===== src/rtl/control_pkg.sv =====
// Shared definitions for the SAW control sequencer: opcodes, one-hot T-states,
// control-word bit map, FSM state encoding and the execute-phase microcode lookup.
package control_pkg;

   typedef logic [17:0] ctrl_word_t;

   localparam logic [3:0] OP_NOP = 4'b0000;
   localparam logic [3:0] OP_LDA = 4'b0001;
   localparam logic [3:0] OP_STA = 4'b0010;
   localparam logic [3:0] OP_ADD = 4'b0011;
   localparam logic [3:0] OP_SUB = 4'b0100;
   localparam logic [3:0] OP_AND = 4'b0101;
   localparam logic [3:0] OP_OR  = 4'b0110;
   localparam logic [3:0] OP_XOR = 4'b0111;
   localparam logic [3:0] OP_NOT = 4'b1000;
   localparam logic [3:0] OP_LDI = 4'b1001;
   localparam logic [3:0] OP_JMP = 4'b1010;
   localparam logic [3:0] OP_JZ  = 4'b1011;
   localparam logic [3:0] OP_JN  = 4'b1100;
   localparam logic [3:0] OP_OUT = 4'b1101;
   localparam logic [3:0] OP_HLT = 4'b1111;

   localparam logic [4:0] T0 = 5'b00001;
   localparam logic [4:0] T1 = 5'b00010;
   localparam logic [4:0] T2 = 5'b00100;
   localparam logic [4:0] T3 = 5'b01000;
   localparam logic [4:0] T4 = 5'b10000;

   localparam int CTRL_PC_INC  = 0;
   localparam int CTRL_PC_OUT  = 1;
   localparam int CTRL_JMP     = 2;
   localparam int CTRL_MAR_IN  = 3;
   localparam int CTRL_RAM_OUT = 4;
   localparam int CTRL_RAM_IN  = 5;
   localparam int CTRL_IR_IN   = 6;
   localparam int CTRL_IR_OUT  = 7;
   localparam int CTRL_ACC_IN  = 8;
   localparam int CTRL_ACC_OUT = 9;
   localparam int CTRL_BR_IN   = 10;
   localparam int CTRL_ALU_OUT = 11;
   localparam int CTRL_ALU_SUB = 12;
   localparam int CTRL_ALU_AND = 13;
   localparam int CTRL_ALU_OR  = 14;
   localparam int CTRL_ALU_XOR = 15;
   localparam int CTRL_OUT_IN  = 16;
   localparam int CTRL_HLT_SIG = 17;

   localparam ctrl_word_t CW_PC_INC  = ctrl_word_t'(1) << CTRL_PC_INC;
   localparam ctrl_word_t CW_PC_OUT  = ctrl_word_t'(1) << CTRL_PC_OUT;
   localparam ctrl_word_t CW_JMP     = ctrl_word_t'(1) << CTRL_JMP;
   localparam ctrl_word_t CW_MAR_IN  = ctrl_word_t'(1) << CTRL_MAR_IN;
   localparam ctrl_word_t CW_RAM_OUT = ctrl_word_t'(1) << CTRL_RAM_OUT;
   localparam ctrl_word_t CW_RAM_IN  = ctrl_word_t'(1) << CTRL_RAM_IN;
   localparam ctrl_word_t CW_IR_IN   = ctrl_word_t'(1) << CTRL_IR_IN;
   localparam ctrl_word_t CW_IR_OUT  = ctrl_word_t'(1) << CTRL_IR_OUT;
   localparam ctrl_word_t CW_ACC_IN  = ctrl_word_t'(1) << CTRL_ACC_IN;
   localparam ctrl_word_t CW_ACC_OUT = ctrl_word_t'(1) << CTRL_ACC_OUT;
   localparam ctrl_word_t CW_BR_IN   = ctrl_word_t'(1) << CTRL_BR_IN;
   localparam ctrl_word_t CW_ALU_OUT = ctrl_word_t'(1) << CTRL_ALU_OUT;
   localparam ctrl_word_t CW_ALU_SUB = ctrl_word_t'(1) << CTRL_ALU_SUB;
   localparam ctrl_word_t CW_ALU_AND = ctrl_word_t'(1) << CTRL_ALU_AND;
   localparam ctrl_word_t CW_ALU_OR  = ctrl_word_t'(1) << CTRL_ALU_OR;
   localparam ctrl_word_t CW_ALU_XOR = ctrl_word_t'(1) << CTRL_ALU_XOR;
   localparam ctrl_word_t CW_OUT_IN  = ctrl_word_t'(1) << CTRL_OUT_IN;
   localparam ctrl_word_t CW_HLT_SIG = ctrl_word_t'(1) << CTRL_HLT_SIG;

   localparam ctrl_word_t CW_FETCH0 = CW_PC_OUT | CW_MAR_IN;
   localparam ctrl_word_t CW_FETCH1 = CW_PC_INC | CW_RAM_OUT | CW_IR_IN;
   localparam ctrl_word_t CW_RAM    = CW_RAM_OUT | CW_RAM_IN;
   // Register loads and the PC increment must fire exactly once per stretched state.
   localparam ctrl_word_t CW_FINAL_ONLY = CW_PC_INC | CW_IR_IN | CW_ACC_IN | CW_BR_IN;

   localparam logic [2:0] ST_IDLE   = 3'd0;
   localparam logic [2:0] ST_FETCH0 = 3'd1;
   localparam logic [2:0] ST_FETCH1 = 3'd2;
   localparam logic [2:0] ST_EXEC   = 3'd3;
   localparam logic [2:0] ST_HALT   = 3'd4;

   function automatic logic [4:0] exec_last_t(input logic [3:0] op);
      case (op)
         OP_LDA, OP_STA:                         return T3;
         OP_ADD, OP_SUB, OP_AND, OP_OR, OP_XOR:  return T4;
         default:                                return T2;
      endcase
   endfunction

   function automatic ctrl_word_t alu_sel(input logic [3:0] op);
      case (op)
         OP_SUB:  return CW_ALU_SUB;
         OP_AND:  return CW_ALU_AND;
         OP_OR:   return CW_ALU_OR;
         OP_XOR:  return CW_ALU_XOR;
         // AND and OR selected together make the ALU invert the accumulator.
         OP_NOT:  return CW_ALU_AND | CW_ALU_OR;
         default: return '0;
      endcase
   endfunction

   function automatic ctrl_word_t exec_word(input logic [3:0] op, input logic [4:0] t,
                                            input logic z, input logic n);
      ctrl_word_t w;
      w = '0;
      case (op)
         OP_LDA: begin
            if (t == T2)      w = CW_IR_OUT | CW_MAR_IN;
            else if (t == T3) w = CW_RAM_OUT | CW_ACC_IN;
         end
         OP_STA: begin
            if (t == T2)      w = CW_IR_OUT | CW_MAR_IN;
            else if (t == T3) w = CW_ACC_OUT | CW_RAM_IN;
         end
         OP_ADD, OP_SUB, OP_AND, OP_OR, OP_XOR: begin
            if (t == T2)      w = CW_IR_OUT | CW_MAR_IN;
            else if (t == T3) w = CW_RAM_OUT | CW_BR_IN;
            else if (t == T4) w = CW_ALU_OUT | CW_ACC_IN | alu_sel(op);
         end
         OP_NOT: if (t == T2) w = CW_ALU_OUT | CW_ACC_IN | alu_sel(op);
         OP_LDI: if (t == T2) w = CW_IR_OUT | CW_ACC_IN;
         OP_JMP: if (t == T2) w = CW_IR_OUT | CW_JMP;
         OP_JZ:  if (t == T2 && z) w = CW_IR_OUT | CW_JMP;
         OP_JN:  if (t == T2 && n) w = CW_IR_OUT | CW_JMP;
         OP_OUT: if (t == T2) w = CW_ACC_OUT | CW_OUT_IN;
         default: w = '0;
      endcase
      return w;
   endfunction

endpackage


===== src/rtl/ctrl_wait_timer.sv =====
// RAM wait-state timer: 2-bit down-counter loaded with RAM_WAIT on entry to a
// RAM state; last_cycle is high once the count reaches zero.
module ctrl_wait_timer #(
   parameter int RAM_WAIT = 0
) (
   input  logic i_clock,
   input  logic i_clear_n,
   input  logic i_load,
   output logic o_last_cycle
);

   localparam logic [1:0] LOAD_VAL = 2'(RAM_WAIT);

   logic [1:0] r_count;

   always_ff @(negedge i_clock or negedge i_clear_n) begin
      if (!i_clear_n) begin
         r_count <= 2'd0;
      end else if (i_load) begin
         r_count <= LOAD_VAL;
      end else if (r_count != 2'd0) begin
         r_count <= r_count - 2'd1;
      end
   end

   assign o_last_cycle = (r_count == 2'd0);

endmodule


===== src/rtl/control_seq.sv =====
// Ring-counter control sequencer for the SAW CPU, clocked on the falling edge.
// Define STEP_MODE_EN to add the step input and run one instruction per pulse.
//
// state  | meaning
// IDLE   | after reset (and before every T0 in step mode): ctrl_word=0, t_state=T0
// FETCH0 | T0, PC to MAR
// FETCH1 | T1, RAM to IR, PC increment (stretched by RAM wait states)
// EXEC   | T2..T4, opcode microcode; T3 RAM accesses are stretched
// HALT   | hlt_sig only, t_state held at T2 until resume
module control_seq
   import control_pkg::*;
#(
   parameter int RAM_WAIT = 0,
   parameter int VAR_LEN  = 1
) (
   input  logic        clock,
   input  logic        clear_n,
   input  logic [3:0]  instruction,
   input  logic        zero_flag,
   input  logic        neg_flag,
   input  logic        resume,
`ifdef STEP_MODE_EN
   input  logic        step,
`endif
   output logic [17:0] ctrl_word,
   output logic [4:0]  t_state,
   output logic        halted
);

   logic [2:0] r_state;
   logic [4:0] r_t;
   ctrl_word_t r_ctrl;

   logic [2:0] w_state_nxt;
   logic [4:0] w_t_nxt;
   ctrl_word_t w_ctrl_nxt;
   logic [2:0] w_end_state;
   logic       w_start;
   logic       w_last;
   logic       w_hold;
   logic       w_load;
   logic       w_exec_done;

`ifdef STEP_MODE_EN
   assign w_start     = step;
   assign w_end_state = ST_IDLE;
`else
   assign w_start     = 1'b1;
   assign w_end_state = ST_FETCH0;
`endif

   // A RAM state stays put until the wait timer reports its final cycle.
   assign w_hold      = ((r_ctrl & CW_RAM) != '0) && !w_last;
   assign w_exec_done = (VAR_LEN != 0) ? (r_t == exec_last_t(instruction)) : (r_t == T4);

   always_comb begin
      w_state_nxt = r_state;
      w_t_nxt     = r_t;
      if (!w_hold) begin
         case (r_state)
            ST_IDLE: begin
               if (w_start) begin
                  w_state_nxt = ST_FETCH0;
                  w_t_nxt     = T0;
               end
            end
            ST_FETCH0: begin
               w_state_nxt = ST_FETCH1;
               w_t_nxt     = T1;
            end
            ST_FETCH1: begin
               w_state_nxt = (instruction == OP_HLT) ? ST_HALT : ST_EXEC;
               w_t_nxt     = T2;
            end
            ST_EXEC: begin
               if (w_exec_done) begin
                  w_state_nxt = w_end_state;
                  w_t_nxt     = T0;
               end else begin
                  w_t_nxt = r_t << 1;
               end
            end
            ST_HALT: begin
               if (resume) begin
                  w_state_nxt = w_end_state;
                  w_t_nxt     = T0;
               end
            end
            default: begin
               w_state_nxt = ST_IDLE;
               w_t_nxt     = T0;
            end
         endcase
      end
   end

   // The word is registered, so flags are captured on the edge that enters T2.
   always_comb begin
      w_ctrl_nxt = '0;
      if (w_hold) begin
         w_ctrl_nxt = r_ctrl;
      end else begin
         case (w_state_nxt)
            ST_FETCH0: w_ctrl_nxt = CW_FETCH0;
            ST_FETCH1: w_ctrl_nxt = CW_FETCH1;
            ST_EXEC:   w_ctrl_nxt = exec_word(instruction, w_t_nxt, zero_flag, neg_flag);
            ST_HALT:   w_ctrl_nxt = CW_HLT_SIG;
            default:   w_ctrl_nxt = '0;
         endcase
      end
      w_load = !w_hold && ((w_ctrl_nxt & CW_RAM) != '0);
   end

   always_ff @(negedge clock or negedge clear_n) begin
      if (!clear_n) begin
         r_state <= ST_IDLE;
         r_t     <= T0;
         r_ctrl  <= '0;
      end else begin
         r_state <= w_state_nxt;
         r_t     <= w_t_nxt;
         r_ctrl  <= w_ctrl_nxt;
      end
   end

   ctrl_wait_timer #(
      .RAM_WAIT (RAM_WAIT)
   ) u_wait (
      .i_clock      (clock),
      .i_clear_n    (clear_n),
      .i_load       (w_load),
      .o_last_cycle (w_last)
   );

   assign ctrl_word = w_last ? r_ctrl : (r_ctrl & ~CW_FINAL_ONLY);
   assign t_state   = r_t;
   assign halted    = (r_state == ST_HALT);

endmodule


===== config.mk =====
export PLATFORM = asap7
export DESIGN_NAME = control_seq
export DESIGN_NICKNAME = d
export VERILOG_FILES = /design/src/rtl/control_pkg.sv /design/src/rtl/ctrl_wait_timer.sv /design/src/rtl/control_seq.sv
export SDC_FILE = /design/constraint.sdc
export NUM_CORES = 1
export LEC_CHECK = 0
export BUFFER_PORTS_ARGS = -buffer_cell BUFx4_ASAP7_75t_R
export CAP_MARGIN = 20
export CORE_ASPECT_RATIO = 2
export CORE_MARGIN = 1
export CORE_UTILIZATION = 63
export CORNER = BC
export CTS_BUF_LIST = BUFx4_ASAP7_75t_R
export CTS_CLUSTER_DIAMETER = 25
export DETAILED_ROUTE_END_ITERATION = 7
export PLACE_DENSITY = 0.9
export RECOVER_POWER = 25
export SLEW_MARGIN = 10
export SYNTH_ARGS = -nofsm -noshare
export SYNTH_HDL_FRONTEND = slang
export SYNTH_SLANG_ARGS = --single-unit

===== constraint.sdc =====
# times in ps, capacitances in fF
create_clock -name clock -period 421 [get_ports clock]
set_input_delay 63.15 -clock clock [delete_from_list [all_inputs] [get_ports clock]]
set_output_delay 63.15 -clock clock [all_outputs]
set_load 1 [all_outputs]

Word-level counts from Yosys, hierarchy flattened
Cells that the tools add are included.
{ "word_totals": {"reg_bits": 28, "input_bits": 9, "out_inout_bits": 24, "elab_cells": 76} }
{ "classes": {"add_sub_neg": 1, "n_eq_ne": 26, "muxes": 30, "reduce_logical": 14} }
{ "op_table": {"columns": ["operator", "n"], "rows": [
  ["$pmux W18 S9", 1],
  ["$pmux W18 S4", 1],
  ["$pmux W16 S4", 1],
  ["$mux W16", 3],
  ["$reduce_bool A18 Y1", 2],
  ["$eq A4 B4 Y1 const B", 7],
  ["$mux W9", 3],
  ["$mux W8", 3],
  ["$mux W10", 2],
  ["$pmux W5 S4", 1],
  ["$mux W17", 1],
  ["$eq A4 B3 Y1 const B", 4],
  ["$mux W15", 1],
  ["$mux W5", 3],
  ["$pmux W3 S5", 1],
  ["$eq A3 B2 Y1 const B", 4],
  ["$mux W3", 4],
  ["$mux W11", 1],
  ["$pmux W5 S2", 1],
  ["$eq A4 B2 Y1 const B", 2],
  ["$eq A3 B1 Y1 const B", 2],
  ["$eq A3 B3 Y1 const B", 2],
  ["$mux W6", 1],
  ["$eq A5 B3 Y1 const B", 1],
  ["13 further kinds", 19]
]} }

Logic depth before layout (Yosys ltp)
Gate-level depths: netlist of the first run.
{ "depth": {"ltp_word": 17, "depth_mapped": 10} }

Hierarchy
A second synthesis of the first run with hierarchy kept.
{ "hier_totals": {"cells_unflattened": 237, "area_unflattened_um2": 29.043} }
{ "modules_own_cells": {"columns": ["mod", "n_inst", "cells_each", "area_per_inst_um2"], "rows": [
  ["control_seq", 1, 227, 27.789],
  ["ctrl_wait_timer", 1, 10, 1.254]
]} }

==> flow_metrics.tcl, run 1 <==
set metrics [dict create \
    synth_compound_area_share_pct 25.5 \
    grt_pass1_wl_um 1060 \
    layout-drive-gt1-share_pct 42.0 \
    fp.coreArea_sq_um 39.9 \
    fin_nets 317 \
    violations "setup timing" \
    grt_pass1_vias 2332 \
    layout.cells.most_common "INVx1" \
    yosysSeqAreaShare_pct 39.5 \
    worstPathArrival_ps 367 \
    status "complete, but fails checks" \
    ys.flop_type "DFFASRHQNx1" \
    die_area_sq_um 72.3 \
    vias 2576 \
    use_m4_pct 3.70 \
    ys_ff_latch 27 \
    dp_hpwl_um 446 \
    worst-setup-path-type "flop to output pin" \
    max_cap_violations 0 \
    reg2reg_from "u_wait.r_count[0]" \
    final_cell_mix "INVx1, BUFx3, DFFASRHQNx1, TIEHIx1, BUFx4" \
    crit_required_ps 358 \
    m3_usage_pct 27.9 \
    cts_sinks 27 \
    finalNonFillerCells 373 \
    path_cells "NAND2x2 -> NOR2x2 -> BUFx4f" \
    rr_endpoint "r_ctrl[13]" \
    cts.clk_slew.worst_paths_ps 10 \
    ant_nets 0 \
    synth_area_leaders "DFFASRHQNx1, INVx1, AO32x1" \
    synth_cells 199 \
    port_buffers 32 \
    cts_tree "built" \
    grt-ovfl-total 0 \
    drt_first_pass_iters 4 \
    clk_latency_ps 57 \
    critPathLaunchType "flop" \
    reg2reg_slack_ps 121 \
    dr.first_iter.drc_count 52 \
    critPathMaxStageDelay_ps 51 \
    ys_warn_count 1 \
    synthToLayoutAreaGrowth_pct 44.0 \
    drt-wirelength-per-cell_um 2.21 \
    place_inst 325 \
    drv_slew 0 \
    power.total_w 0.000537 \
    cts_root_buf "BUFx4" \
    synth_xor_area_share_pct 0.619 \
    max-slew-margin-rel_pct 70.3 \
    ir_drop_v 0.00568 \
    routed_via_density 6.91 \
    crit_fanout 5 \
    min-delay-start "r_ctrl[1]" \
    pre_cts_ws_ps -70.1 \
    cts_max_path_buffers 2 \
    grt.busiest_layer "M3" \
    fill_cells 113 \
    antenna_cells 0 \
    skew_ps 6.71 \
    holdPathEnd "r_ctrl[1]" \
    die_w_um 6.53 \
    finalHoldViolCount 0 \
    rsz0062_at_grt "yes" \
    place.gp.congestion 0.588 \
    hp-class "flop to flop" \
    die-height_um 11.1 \
    htree_levels 1 \
    path_delay_family "flip-flops" \
    avgSynthCellArea_sq_um 0.130 \
    synthDistinctLibCells 38 \
    grt_max_degree 28 \
    netlist.area_leader.share_pct 39.5 \
    crit_path_end_kind "output pin" \
    setup_ws_ps -8.66 \
    std_cell_rows 33 \
    finalSetupViolCount 10 \
    synth_comb_area_leader "compound AO/OA/AOI/OAI gates" \
    regArea_sq_um 10.2 \
    multi_input_area_sq_um 13.0 \
    synth-simple-area-share_pct 20.3 \
    synth_area_sq_um 25.9 \
    async_reset_ff_share_pct 100 \
    r2r_cells 9 \
    power.density_nw_per_um2 14400 \
    yosysTopAreaCell "DFFASRHQNx1" \
    holdPathStages 1 \
    fin_hold_ws_ps 39.2 \
    leakage_nw 21.8 \
    start_util_pct 64.8 \
    drc 0 \
    final.setup.tns_ps -49.2 \
    slowest_stage "DFFASRHQNx1" \
    use_m2_pct 18.6 \
    worst_pin_slew_ps 95.1 \
    wl_um 824 \
    cts_inserted_buffers 3 \
    crit_buf_inv 1 \
    ios 33 \
    track_usage_pct 11.6 \
    synthAdderAreaFrac_pct 0 \
]
stage by stage:
stage          utilization (%)  area (sq um)
2_1_floorplan                -          28.0
3_5_place_dp              82.6          33.0
3_3_place_gp              82.6          33.0
6_report                  93.4          37.3
5_1_grt                   93.4          37.3
4_1_cts                   90.4          36.1
routing by layer:
layer	vias up	wire length, um
M1	863	-
M2	1320	188
M3	308	472
M4	83	113
M5	2	50
M6	0	0
M7	-	0
how the worst max path moves through the flow:
| stage | startpoint | to | cells past startpoint |
|---|---|---|---|
| floorplan | instruction[0] | r_ctrl[8] | 9 |
| global placement | instruction[2] | r_ctrl[13] | 9 |
| detailed placement | instruction[2] | r_ctrl[13] | 9 |
| CTS | u_wait.r_count[1] | ctrl_word[6] | 3 |
| global route | u_wait.r_count[1] | ctrl_word[0] | 3 |
| finish | u_wait.r_count[0] | ctrl_word[0] | 3 |
state kept, by name, summed over array words and instances (netlist names):
name            count
r_state             3
u_wait.r_count      2
r_ctrl             17
t_state             5
report_power, final:
| group | internal, W | switching [W] |
|---|---|---|
| combinational | 0.000171 | 0.000147 |
| sequential | 0.0000976 | 0.0000201 |
| clock | 0.0000331 | 0.0000678 |
| total | 0.000302 | 0.000235 |
Yosys cell counts (2+ instances only):
master	n
NOR2x1	7
NAND2x1	5
AOI21x1	5
AO21x1	13
OAI22x1	3
OR2x2	3
AO32x1	11
AOI22x1	2
OR3x1	4
OA21x2	6
OAI21x1	3
AND4x1	5
OR3x2	2
BUFx4f	2
BUFx6f	3
DFFASRHQNx1	27
AND3x1	9
AOI211x1	2
AND2x2	11
AND5x1	3
BUFx3	2
INVx1	33
BUFx2	17
OA211x2	7
cells by family (layout without fill, tap and decap cells):
kind of cell / count (synthesis) / after routing
and+or+nand+nor: 55 / 55
DFF: 27 / 27
other: 1 / 27
AOI/OAI and AO/OA: 57 / 57
buffers and inverters: 58 / 140
xor gates and xnor gates: 1 / 1
cell type report:
| type | instances | area share, % |
|---|---|---|
| inverters | 33 | 4.03 |
| clock inverters | 28 | 3.36 |
| tie cells | 27 | 3.17 |
| flip-flops and latches | 27 | 27.4 |
| clock buffers | 3 | 0.821 |
| multi-input cells | 113 | 35.0 |
| repair buffers | 76 | 21.0 |
| well taps | 66 | 5.16 |
repair_timing:
action / 4_1_cts / 5_1_grt
setup buffers: 10 / 8
endpoints found under the setup margin: 16 / 14
endpoints found under the hold margin: 0 / 0
pin swaps: 17 / 11
hold buffers: 0 / 0
gates resized for setup: 23 / 7
(Power assumes the default switching activity.)
==> run 2: changes to the inputs <==
--- a/config.mk
+++ b/config.mk
@@ -16,6 +16,7 @@
 export DETAILED_ROUTE_END_ITERATION = 7
 export PLACE_DENSITY = 0.9
 export RECOVER_POWER = 25
+export SETUP_SLACK_MARGIN = 10.0
 export SLEW_MARGIN = 10
 export SYNTH_ARGS = -nofsm -noshare
 export SYNTH_HDL_FRONTEND = slang
==> flow_metrics.tcl, run 2 (same netlist as run 1, synthesis figures left out) <==
set metrics [dict create \
    status "complete, but fails checks" \
    violations "setup timing" \
    hp-class "flop to flop" \
    rr_endpoint "r_ctrl[5]" \
    largest_reg_flops 17 \
    antenna_cells 0 \
    dr.first_iter.drc_count 106 \
    holdPathStages 1 \
    grt_pass1_vias 2359 \
    htree_levels 1 \
    ios 33 \
    leakage_nw 23.1 \
    holdBufCountCts 0 \
    routedLengthm2_um 203 \
    critPathLaunchType "flop" \
    fp.coreArea_sq_um 39.9 \
    path_cells "NAND2x2 -> NOR2x2 -> BUFx4f" \
    crit_required_ps 358 \
    finalHoldViolCount 0 \
    routed_via_density 6.95 \
    crit_fanout 5 \
    reg2reg_from "u_wait.r_count[0]" \
    min-delay-start "r_ctrl[3]" \
    place.gp.congestion 0.588 \
    layout.cells.most_common "INVx1" \
    slowest_stage "DFFASRHQNx1" \
    clk_latency_ps 55 \
    critPathMaxStageDelay_ps 50 \
    r2r_cells 10 \
    die-height_um 11.1 \
    cts_root_buf "BUFx4" \
    fin_area_sq_um 38.3 \
    skew_ps 6.24 \
    drc 0 \
    worst_pin_slew_ps 92.2 \
    grt-ovfl-total 0 \
    dpl-instance-area_sq_um 33.0 \
    reg2reg_slack_ps 126 \
    worst-setup-path-type "flop to output pin" \
    setup_ws_ps -6.87 \
    vias 2656 \
    std_cell_rows 33 \
    drt-wirelength-per-cell_um 2.25 \
    die_area_sq_um 72.3 \
    drv_slew 0 \
    crit_path_end_kind "output pin" \
    multi_input_area_sq_um 13.0 \
    routed-wl-m4_um 113 \
    layout-drive-gt1-share_pct 44.3 \
    wl_um 861 \
    ir_drop_v 0.00748 \
    grt_pass1_wl_um 1100 \
    largest_register "r_ctrl" \
    holdPathEnd "r_ctrl[3]" \
    max_cap_violations 0 \
    final.setup.tns_ps -34.7 \
    cts_max_path_buffers 2 \
    cts_sinks 27 \
    start_util_pct 64.8 \
    rsz0062_at_grt "yes" \
    fin_nets 326 \
    ant_nets 0 \
    track_usage_pct 12.2 \
    power.density_nw_per_um2 14500 \
    path_delay_family "flip-flops" \
    cts.clk_slew.worst_paths_ps 12 \
    synthToLayoutAreaGrowth_pct 48.1 \
    dp_hpwl_um 446 \
    drt_first_pass_iters 4 \
    crit_buf_inv 1 \
    max-slew-margin-rel_pct 71.2 \
    m3_length_um 480 \
    finalSetupViolCount 9 \
    final_cell_mix "INVx1, BUFx3, DFFASRHQNx1, TIEHIx1, BUFx4" \
    grt_max_degree 28 \
    die_w_um 6.53 \
    port_buffers 32 \
    fill_cells 75 \
    worstPathArrival_ps 365 \
    cts_tree "built" \
    regArea_sq_um 10.2 \
    cts_inserted_buffers 3 \
]
-- run 2: cell types whose count changed in the layout (fill, tap and decap cells not counted), sizes merged --
cell  change
BUF       +9
-- run 2: metal layers --
layer	vias to the layer above	global-route usage [%]	share of wire [%]
M6	0	0	0
M3	317	27.8	56
M7	-	0	0
M2	1373	20.0	24
M5	0	6.68	7.4
M4	84	4.29	13
M1	882	-	-
-- run 2: worst max path at each step --
stage	to	start	slack (ps)	depth (start not counted)
2_1_floorplan	r_ctrl[8]	instruction[0]	-54	9
3_3_place_gp	r_ctrl[13]	instruction[2]	-65	9
3_5_place_dp	r_ctrl[13]	instruction[2]	-70	9
4_1_cts	ctrl_word[6]	u_wait.r_count[1]	-5	3
5_1_grt	ctrl_word[0]	u_wait.r_count[0]	-12	3
6_report	ctrl_word[0]	u_wait.r_count[0]	-7	3
-- run 2: final cells by class --
type | count | area share [%]
multi-input combinational | 113 | 34.0
sequential | 27 | 26.7
timing repair buffer | 85 | 23.1
tap | 66 | 5.02
inverter | 33 | 3.99
clock inverter | 28 | 3.27
tie | 27 | 3.08
clock buffer | 3 | 0.798
-- run 2: report_power, final --
part	leakage [nW]	internal (W)	switching, W
Clock	0.718	0.0000331	0.0000677
Sequential	2.81	0.0000975	0.0000178
Combinational	19.6	0.000185	0.000155
-- run 2: per-stage QoR --
step | hold WS, ps | instances | total power [W] | setup WS (ps) | util (%)
final | 39.3 | 382 | 0.000556 | -6.87 | 96.0
after global routing | 40.1 | 382 | 0.000567 | -12.4 | 96.0
after CTS | 38.8 | 369 | 0.000505 | -4.69 | 92.9
after detailed placement | 38.7 | 325 | 0.000402 | -70.1 | 82.6
after global placement | 38.4 | 325 | 0.000399 | -64.8 | 82.6
after floorplan | 37.4 | 225 | 0.000321 | -54.0 | -
-- run 2: repair_timing --
item / CTS / global route
setup endpoints to repair: 23 / 24
setup buffers: 14 / 13
resized for setup: 31 / 3
pin swaps: 23 / 11
==> run 3: changes to the inputs <==
--- a/config.mk
+++ b/config.mk
@@ -9,14 +9,13 @@
 export CAP_MARGIN = 20
 export CORE_ASPECT_RATIO = 2
 export CORE_MARGIN = 1
-export CORE_UTILIZATION = 63
+export CORE_UTILIZATION = 58
 export CORNER = BC
 export CTS_BUF_LIST = BUFx4_ASAP7_75t_R
 export CTS_CLUSTER_DIAMETER = 25
 export DETAILED_ROUTE_END_ITERATION = 7
-export PLACE_DENSITY = 0.9
+export PLACE_DENSITY = 0.84
 export RECOVER_POWER = 25
-export SETUP_SLACK_MARGIN = 10.0
 export SLEW_MARGIN = 10
 export SYNTH_ARGS = -nofsm -noshare
 export SYNTH_HDL_FRONTEND = slang
==> constraint.sdc (replaced) <==
# times in ps, capacitances in fF
create_clock -name clock -period 470 [get_ports clock]
set_input_delay 70.5 -clock clock [delete_from_list [all_inputs] [get_ports clock]]
set_output_delay 70.5 -clock clock [all_outputs]
set_load 1 [all_outputs]
==> flow_metrics.tcl, run 3 (same netlist as run 1, synthesis figures left out) <==
set metrics [dict create \
    grt_max_degree 28 \
    wl_um 548 \
    cts_max_path_buffers 2 \
    drt-wirelength-per-cell_um 1.52 \
    max_cap_violations 0 \
    reg2reg_slack_ps 176 \
    synthToLayoutAreaGrowth_pct 35.1 \
    leakage_nw 19.0 \
    status "finished clean" \
    final_cell_mix "INVx1, BUFx4, BUFx3, DFFASRHQNx1, TIEHIx1" \
    critPathLaunchType "input pin" \
    track_usage_pct 8.86 \
    grt_pass1_vias 2121 \
    worstPathArrival_ps 278 \
    worst_pin_slew_ps 91.0 \
    cts_tree "built" \
    rr_endpoint "r_ctrl[14]" \
    crit_end "r_ctrl[8]" \
    routedLengthm2_um 152 \
    power.density_nw_per_um2 12100 \
    drv_slew 0 \
    drt_first_pass_iters 4 \
    place.gp.congestion 0.581 \
    routed-wl-m4_um 48 \
    reg2reg_from "u_wait.r_count[0]" \
    final.setup.tns_ps 0 \
    die_area_sq_um 77.0 \
    crit_start "instruction[2]" \
    cts_sinks 27 \
    largest_reg_flops 17 \
    worst-setup-path-type "input pin to flop" \
    start_util_pct 60.0 \
    finalSetupViolCount 0 \
    cts_inserted_buffers 3 \
    finalHoldViolCount 0 \
    highest_layer "M5" \
    ant_nets 0 \
    ir_drop_v 0.00607 \
    pre_cts_ws_ps -50.5 \
    layout.cells.most_common "INVx1" \
    routed_via_density 5.85 \
    vias 2107 \
    grt_pass1_wl_um 900 \
    r2r_cells 9 \
    layout-drive-gt1-share_pct 37.0 \
    fin_area_sq_um 35.0 \
    port_buffers 32 \
    cts.clk_slew.worst_paths_ps 9 \
    ios 33 \
    dr.first_iter.drc_count 21 \
    m3_length_um 325 \
    drc 0 \
    die-height_um 11.4 \
    clk_latency_ps 54 \
    hp-class "flop to flop" \
    htree_levels 1 \
    die_w_um 6.72 \
    cts_root_buf "BUFx4" \
    skew_ps 5.40 \
    dpl-instance-area_sq_um 33.0 \
    antenna_cells 0 \
    dp_hpwl_um 433 \
    largest_register "r_ctrl" \
    rsz0062_at_grt "no" \
    crit_fanout 8 \
    max-slew-margin-rel_pct 71.6 \
    fin_nets 302 \
    crit_required_ps 280 \
    fp.coreArea_sq_um 43.1 \
    grt-ovfl-total 0 \
    setup_ws_ps 1.77 \
    crit_path_end_kind "flop" \
    std_cell_rows 34 \
]
-- run 3: cell count changes in the layout (fill, tap and decap cells not counted), sizes merged --
cell,before,now
BUF,88,64
-- run 3: where the power goes --
group / total, W / switching, W / internal [W]
sequential: 0.000104 / 0.0000167 / 0.0000875
clock: 0.0000807 / 0.0000519 / 0.0000288
combinational: 0.000239 / 0.000108 / 0.000131
-- run 3: worst min-delay path by stage --
stage               slack [ps]  startpoint        end  cells after the start
detailed placement          39   r_ctrl[3]  r_ctrl[3]                      1
floorplan                   37   r_ctrl[1]  r_ctrl[1]                      1
global route                41   r_ctrl[3]  r_ctrl[3]                      1
global placement            39   r_ctrl[1]  r_ctrl[1]                      1
CTS                         39   r_ctrl[3]  r_ctrl[3]                      1
finish                      39   r_ctrl[3]  r_ctrl[3]                      1
-- run 3: stage by stage --
step / util [%] / hold slack (ps) / total power, W / cells
after global routing: 81.1 / 40.7 / 0.000439 / 360
after global placement: 76.6 / 38.5 / 0.000356 / 327
after floorplan: - / 37.4 / 0.000287 / 225
after detailed placement: 76.6 / 39.2 / 0.000358 / 327
after CTS: 80.8 / 39.4 / 0.000422 / 358
final: 81.1 / 39.1 / 0.000424 / 360
-- run 3: metal layers --
layer	track usage, %	vias up
M1	-	833
M2	15.0	1114
M3	21.3	129
M4	3.13	31
M5	2.62	0
M6	0	0
M7	0	-
-- run 3: worst max-delay path, cell delays in order --
cell	delay, ps
BUFx4	19
BUFx3	18
AND4x1	28
AND3x1	22
OR3x1	16
OA21x2	18
INVx1	9
AND3x4	24
OA211x2	30
OR3x1	20
-- run 3: layout make-up --
class,instances,area (sq um)
flip-flops and latches,27,10.2
tie cells,27,1.18
clock buffers,3,0.306
fillers,202,8.14
clock inverters,28,1.22
repair buffers,61,5.77
inverters,33,1.49
multi-input cells,113,12.8
well taps,68,1.98
-- run 3: repair_timing --
item | in CTS | in global routing
resized for setup | 2 | 0
setup buffers | 1 | 2
endpoints found under the setup margin | 6 | 4
hold buffers | 0 | 0
pin swaps | 1 | 0
